<file path="src/rtl/issue_unit.sv">
// Single-issue arbiter for the integer, load/store, multiply and divide
// issue queues. Grants at most one read enable per cycle, reserves future
// CDB write slots so results never collide, and tracks occupancy of the
// non-pipelined divider.
//
// Handshake: iq_*_rdy is a valid indication from a queue; iu_*_r_en is the
// same-cycle ready/accept. The queue presents its entry while r_en is high
// and drops it at the following posedge. There is no back-pressure beyond
// the grant itself.
module issue_unit #(
   parameter int INT_LAT = 1,
   parameter int MUL_LAT = 4,
   parameter int DIV_LAT = 7
) (
   input  logic clk,
   input  logic reset,
   input  logic cdb_flush,
   input  logic iq_int_rdy,
   input  logic iq_ldst_rdy,
   input  logic iq_mul_rdy,
   input  logic iq_div_rdy,
   output logic iu_int_r_en,
   output logic iu_ldst_r_en,
   output logic iu_mul_r_en,
   output logic iu_div_r_en,
   output logic iu_div_busy
);

   if (!(INT_LAT >= 1 && INT_LAT < MUL_LAT && MUL_LAT < DIV_LAT && DIV_LAT <= 15)) begin : g_bad_lat
      $error("issue_unit: latencies must satisfy 1 <= INT_LAT < MUL_LAT < DIV_LAT <= 15");
   end

   // cdb_busy[k] = CDB write already claimed k cycles after the current one
   logic [DIV_LAT:1] cdb_busy;
   logic [DIV_LAT:1] cdb_busy_next;
   logic [3:0]       div_cnt;
   logic             lru;        // 0 = integer preferred, 1 = load/store preferred

   logic div_ok, mul_ok, int_ok, ldst_ok;
   logic grant_int, grant_ldst, grant_mul, grant_div;

   assign div_ok  = iq_div_rdy & (div_cnt == 4'd0) & ~cdb_busy[DIV_LAT];
   assign mul_ok  = iq_mul_rdy & ~cdb_busy[MUL_LAT];
   assign int_ok  = iq_int_rdy & ~cdb_busy[INT_LAT];
   assign ldst_ok = iq_ldst_rdy;

   // Fixed priority div > mul > {int, ldst}; int/ldst tie broken by lru.
   // Reset and flush suppress every grant.
   always_comb begin
      grant_int  = 1'b0;
      grant_ldst = 1'b0;
      grant_mul  = 1'b0;
      grant_div  = 1'b0;
      if (!reset && !cdb_flush) begin
         if (div_ok) begin
            grant_div = 1'b1;
         end else if (mul_ok) begin
            grant_mul = 1'b1;
         end else if (int_ok && ldst_ok) begin
            if (lru) grant_ldst = 1'b1;
            else     grant_int  = 1'b1;
         end else if (int_ok) begin
            grant_int = 1'b1;
         end else if (ldst_ok) begin
            grant_ldst = 1'b1;
         end
      end
   end

   // Shift the slot map one cycle closer and add the new claim at bit L-1.
   // A latency-1 op writes next cycle, which the shift has already consumed.
   always_comb begin
      cdb_busy_next = '0;
      for (int k = 1; k < DIV_LAT; k++) begin
         cdb_busy_next[k] = cdb_busy[k+1]
                          | (grant_int && (INT_LAT == k + 1))
                          | (grant_mul && (MUL_LAT == k + 1))
                          | (grant_div && (DIV_LAT == k + 1));
      end
   end

   // State registers: slot map, divider countdown and int/ldst fairness bit.
   always_ff @(posedge clk) begin
      if (reset) begin
         cdb_busy <= '0;
         div_cnt  <= 4'd0;
         lru      <= 1'b0;
      end else begin
         cdb_busy <= cdb_busy_next;
         if (grant_div)              div_cnt <= 4'(DIV_LAT - 1);
         else if (div_cnt != 4'd0)   div_cnt <= div_cnt - 4'd1;
         if (grant_int)              lru <= 1'b1;
         else if (grant_ldst)        lru <= 1'b0;
      end
   end

   assign iu_int_r_en  = grant_int;
   assign iu_ldst_r_en = grant_ldst;
   assign iu_mul_r_en  = grant_mul;
   assign iu_div_r_en  = grant_div;
   assign iu_div_busy  = ~reset & (div_cnt != 4'd0);

endmodule

</file>
<file path="config.mk">
export PLATFORM = asap7
export DESIGN_NAME = issue_unit
export DESIGN_NICKNAME = d
export VERILOG_FILES = /design/src/rtl/issue_unit.sv
export SDC_FILE = /design/constraint.sdc
export NUM_CORES = 1
export LEC_CHECK = 0
export ABC_AREA = 1
export ABC_CLOCK_PERIOD_IN_PS = 160
export BUFFER_PORTS_ARGS = -buffer_cell BUFx2_ASAP7_75t_R
export CORE_UTILIZATION = 40
export CORNER = BC
export CTS_BUF_LIST = BUFx8_ASAP7_75t_R
export DETAILED_ROUTE_END_ITERATION = 6
export PLACE_DENSITY = 0.62
export SYNTH_ARGS = -nofsm -noshare
export SYNTH_HDL_FRONTEND = slang
export SYNTH_SLANG_ARGS = --single-unit
</file>
<file path="constraint.sdc">
# times in ps, capacitances in fF
create_clock -name clk -period 160 [get_ports clk]
set_clock_uncertainty 15 [all_clocks]
set_input_delay 32 -clock clk [delete_from_list [all_inputs] [get_ports clk]]
set_output_delay 32 -clock clk [all_outputs]
set_load 3 [all_outputs]
</file>
# == Yosys cells after proc, flatten, opt, wreduce, memory -nomap -nowiden ==
# Index checks and enable logic that the tools add are counted.
# totals
regBits,12
latch_bits,0
mem_bits_rw,0
mem_bits_ro,0
input_bits,7
output_inout_bits,5
elab_cells,48
memories,0
# op_classes
add_sub_neg,1
mul,0
div_mod_pow,0
order_cmp,0
n_eq_ne,0
shifts,0
muxes,22
n_bitwise,11
n_reduce_logical,9
# op_table
op,count
$mux 1,20
$mux 3,2
$and 1x1->1,5
$logic_not 4->1,1
$not 1->1,4
$reduce_bool 2->1,2
$reduce_bool 4->1,1
$sub 4x1->4 const B,1
$logic_and 1x1->1,2
$logic_not 1->1,2
$or 1x1->1,2
$reduce_or 2->1,1

# == Logic depth before layout (Yosys ltp) ==
# depth
ltp_word,9
ltp_mapped,6
ltp_nobuf,6

# == Least setup slack after synthesis ==
# OpenSTA, ideal clock, no wires.
# synth_timing
path_kind,reg2out
start,register div_cnt[0]
end,output iu_int_r_en
arrival_time_ps,125.7
required_time_ps,113.0
path_slack_ps,-12.7
stages_incl_launch_ff,6
n_path_buf,0
path_cell_list,DFFHQNx1 NAND3x2 NOR3x2 INVx3 NAND2x1 INVx1
# synth_between
elab_chain_cells,5
# synth_rtl
item,line,rtl
from (decl),36,logic [3:0] div_cnt;
from (signal assigned),90,if (grant_div) div_cnt <= 4'(DIV_LAT - 1);
from (signal assigned),91,else if (div_cnt != 4'd0) div_cnt <= div_cnt - 4'd1;
$logic_not 4->1,42,assign div_ok = iq_div_rdy & (div_cnt == 4'd0) & ~cdb_busy[DIV_LAT];
$and 1x1->1 (2 in a row),42,
$mux 1,55,if (div_ok) begin
$mux 1,54,if (!reset && !cdb_flush) begin
to (decl),22,"output logic iu_int_r_en,"
# No other way between the ends.

# == Worst setup path after layout ==
# layout_timing
start,register div_cnt[1]
end,output iu_mul_r_en
# layout_between
elab_chain_cells,5
# layout_rtl
item,line,rtl
$logic_not 4->1,42,
$and 1x1->1 (2 in a row),42,
$mux 1,55,
$mux 1,54,
to (decl),24,"output logic iu_mul_r_en,"
# No other way between the ends.

==> results.json <==
{
  "synth_cells": 56,
  "rr_startpoint": "div_cnt[1]$_SDFFE_PP0P_",
  "grt_overflow_total": 0,
  "gp_congestion": 0.4700,
  "critPathRequiredTime_ps": 113,
  "layout_commonest_cell": "BUFx3",
  "cp-start-kind": "register",
  "fin_ws_ps": -43.75,
  "row_count": 15,
  "min_period_ps": 203.7,
  "ios": 12,
  "top_usage_layer": "M2",
  "cts-root-buf": "BUFx8",
  "path_class": "reg -> out",
  "r2r_slack_ps": 7,
  "synth.avg_cell_area_um2": 0.1343,
  "grt_first_pass_wirelength_um": 206,
  "rr_worst_depth": 6,
  "htree_levels": 1,
  "numPortBuffers": 11,
  "crit_chain": "NAND3x2 -> NOR3x2 -> INVx3 -> NAND2x2 -> INVx2 -> BUFx6f",
  "dieArea_um2": 40.14,
  "grt_pass1_vias": 531,
  "worstHoldStart": "reset",
  "slew_headroom": 0.9020,
  "crit_arrival_ps": 157,
  "violations": "negative setup slack",
  "slew_violations": 0,
  "ys.warnings.count": 1,
  "power_mw": 0.4628,
  "finalCritPeriodShare": 1.273,
  "globalRouteTotalUtil": 0.04131,
  "worst_pin_slew_ps": 31.37,
  "die_h_um": 6.336,
  "finalSetupViolCount": 5,
  "grtUsagem2": 0.07985,
  "end_kind": "output port",
  "cts_tree": "done",
  "grt_max_degree": 11,
  "drtPass1Iterations": 1,
  "netlist_top_cells_area": "DFFHQNx1, NOR2x1, NAND2x1",
  "vias": 492,
  "clkSinkCount": 11,
  "final_layout_size_suffix_gt1_frac": 0.5357,
  "diodes": 0,
  "grt_use_m3": 0.07740,
  "synth_area_um2": 7.523,
  "p_per_area_nw_per_um2": 40130,
  "cts_made_buffers": 3,
  "initial_core_util": 0.4354,
  "num-nets-final": 92,
  "clk_pin_slew_worst_paths_ps": 9,
  "syn-num-nets": 63,
  "hold_viol_final": 0,
  "synth_top_area_cell": "DFFHQNx1",
  "synth.distinct_cells": 17,
  "cpMaxStageDelayCell": "DFFHQNx2",
  "hold_end": "cdb_busy[3]$_SDFF_PP0_",
  "leakage_nw": 7.869,
  "yosysSeqAreaShare": 0.4264,
  "clock.fmax_mhz": 4908,
  "post_drt_wl_per_cell_um": 0.9825,
  "core_um2": 17.28,
  "status": "complete, but fails checks",
  "max_stage_delay_ps": 46,
  "drt-initial-drc-count": 0,
  "antenna_left": 0,
  "drc_errors": 0,
  "m4_usage": 0.02990,
  "r2r-end": "lru$_SDFFE_PP0P_",
  "synth_top_area_frac": 0.4264,
  "vdd_drop_max_uv": 12600,
  "drv_cap": 0,
  "die_w_um": 6.336,
  "yosys_register_bits": 11,
  "critPathMaxFanout": 3,
  "tns_ps": -206.5,
  "hpwl_um": 88.30,
  "whs_path_depth": 3,
  "clk_latency_ps": 32,
  "routed_wl_um": 112,
  "clock_path_buffers": 2,
  "post_drt_via_cell_ratio": 4.316,
  "area_growth_pct": 53.30,
  "hold_path.class": "in -> reg",
  "final_cell_mix": "BUFx3, DFFHQNx1, NOR2x1",
  "rsz0062_at_grt": "yes"
}
-- sequential cells by signal, indices dropped and copies added (netlist names) --
signal and flops:
div_cnt 4, lru 1, cdb_busy 6
-- layout make-up --
class | count | area [µm²]
Timing Repair Buffer | 25 | 2.391
Sequential cell | 11 | 3.237
Multi-Input combinational cell | 33 | 3.893
Inverter | 11 | 0.5540
Clock buffer | 3 | 0.5249
Tap cell | 30 | 0.8748
Clock inverter | 1 | 0.05832
Fill cell | 99 | 5.745
-- synthesized netlist by cell type, drive strengths merged --
master,instances
DFFHQN,11
INV,11
NOR2,10
NAND2,7
AOI21,4
OAI21,4
AND2,2
AND3,1
AO21,1
BUF,1
NAND3,1
NOR3,1
OR3,1
XOR2,1
-- through the flow --
| step | util | std cells | setup WS [ps] | cell area, µm² | hold slack (ps) |
|---|---|---|---|---|---|
| 6_report | 0.6675 | 114 | -43.75 | 11.53 | 14.98 |
| 2_1_floorplan | - | 56 | -7.259 | 7.596 | 17.77 |
| 4_1_cts | 0.6726 | 115 | -43.41 | 11.62 | 14.92 |
| 5_1_grt | 0.6675 | 114 | -49.21 | 11.53 | 15.49 |
| 3_5_place_dp | 0.5924 | 108 | -14.98 | 10.24 | 18.29 |
| 3_3_place_gp | 0.5924 | 108 | -12.07 | 10.24 | 18.15 |
-- routing by layer --
metal	wire length, µm	up-vias
M7	0	-
M6	0	0
M5	4	0
M4	8	7
M3	54	17
M2	45	246
M1	-	222
-- worst max-delay path: cells and delay by family (launching register included) --
kind	cells	cell delay (ps)
flops	1	46
simple gates	3	46
buf+inv	3	30
-- cell families (layout without fill, tap and decap cells) --
kind of cell | after synthesis | after routing | share of synthesized area
and+or+nand+nor | 23 | 23 | 0.3372
buffers and inverters | 12 | 40 | 0.07946
DFF | 11 | 11 | 0.4264
AOI/OAI and AO/OA | 9 | 9 | 0.1357
xor gates and xnor gates | 1 | 1 | 0.02132
-- where the power goes --
group          internal [mW]  switching [mW]
Combinational         0.0976          0.0918
Sequential             0.133          0.0155
Clock                 0.0866          0.0388
-- what timing repair did --
item,4_1_cts,5_1_grt
pin swaps,5,0
endpoints found under the setup margin,5,6
hold buffers,0,0
setup buffers,3,1
gates resized for setup,12,0
-- worst max path at each step --
stage	startpoint	to	slack, ps	cells after the start
floorplan	div_cnt[1]$_SDFFE_PP0P_	iu_int_r_en	-7	5
global placement	div_cnt[2]$_SDFFE_PP0P_	iu_int_r_en	-12	6
detailed placement	div_cnt[2]$_SDFFE_PP0P_	iu_mul_r_en	-15	6
CTS	div_cnt[1]$_SDFFE_PP0P_	iu_mul_r_en	-43	6
global route	div_cnt[1]$_SDFFE_PP0P_	iu_int_r_en	-49	6
finish	div_cnt[1]$_SDFFE_PP0P_	iu_mul_r_en	-44	6
Power figures use the tool's default switching activity.
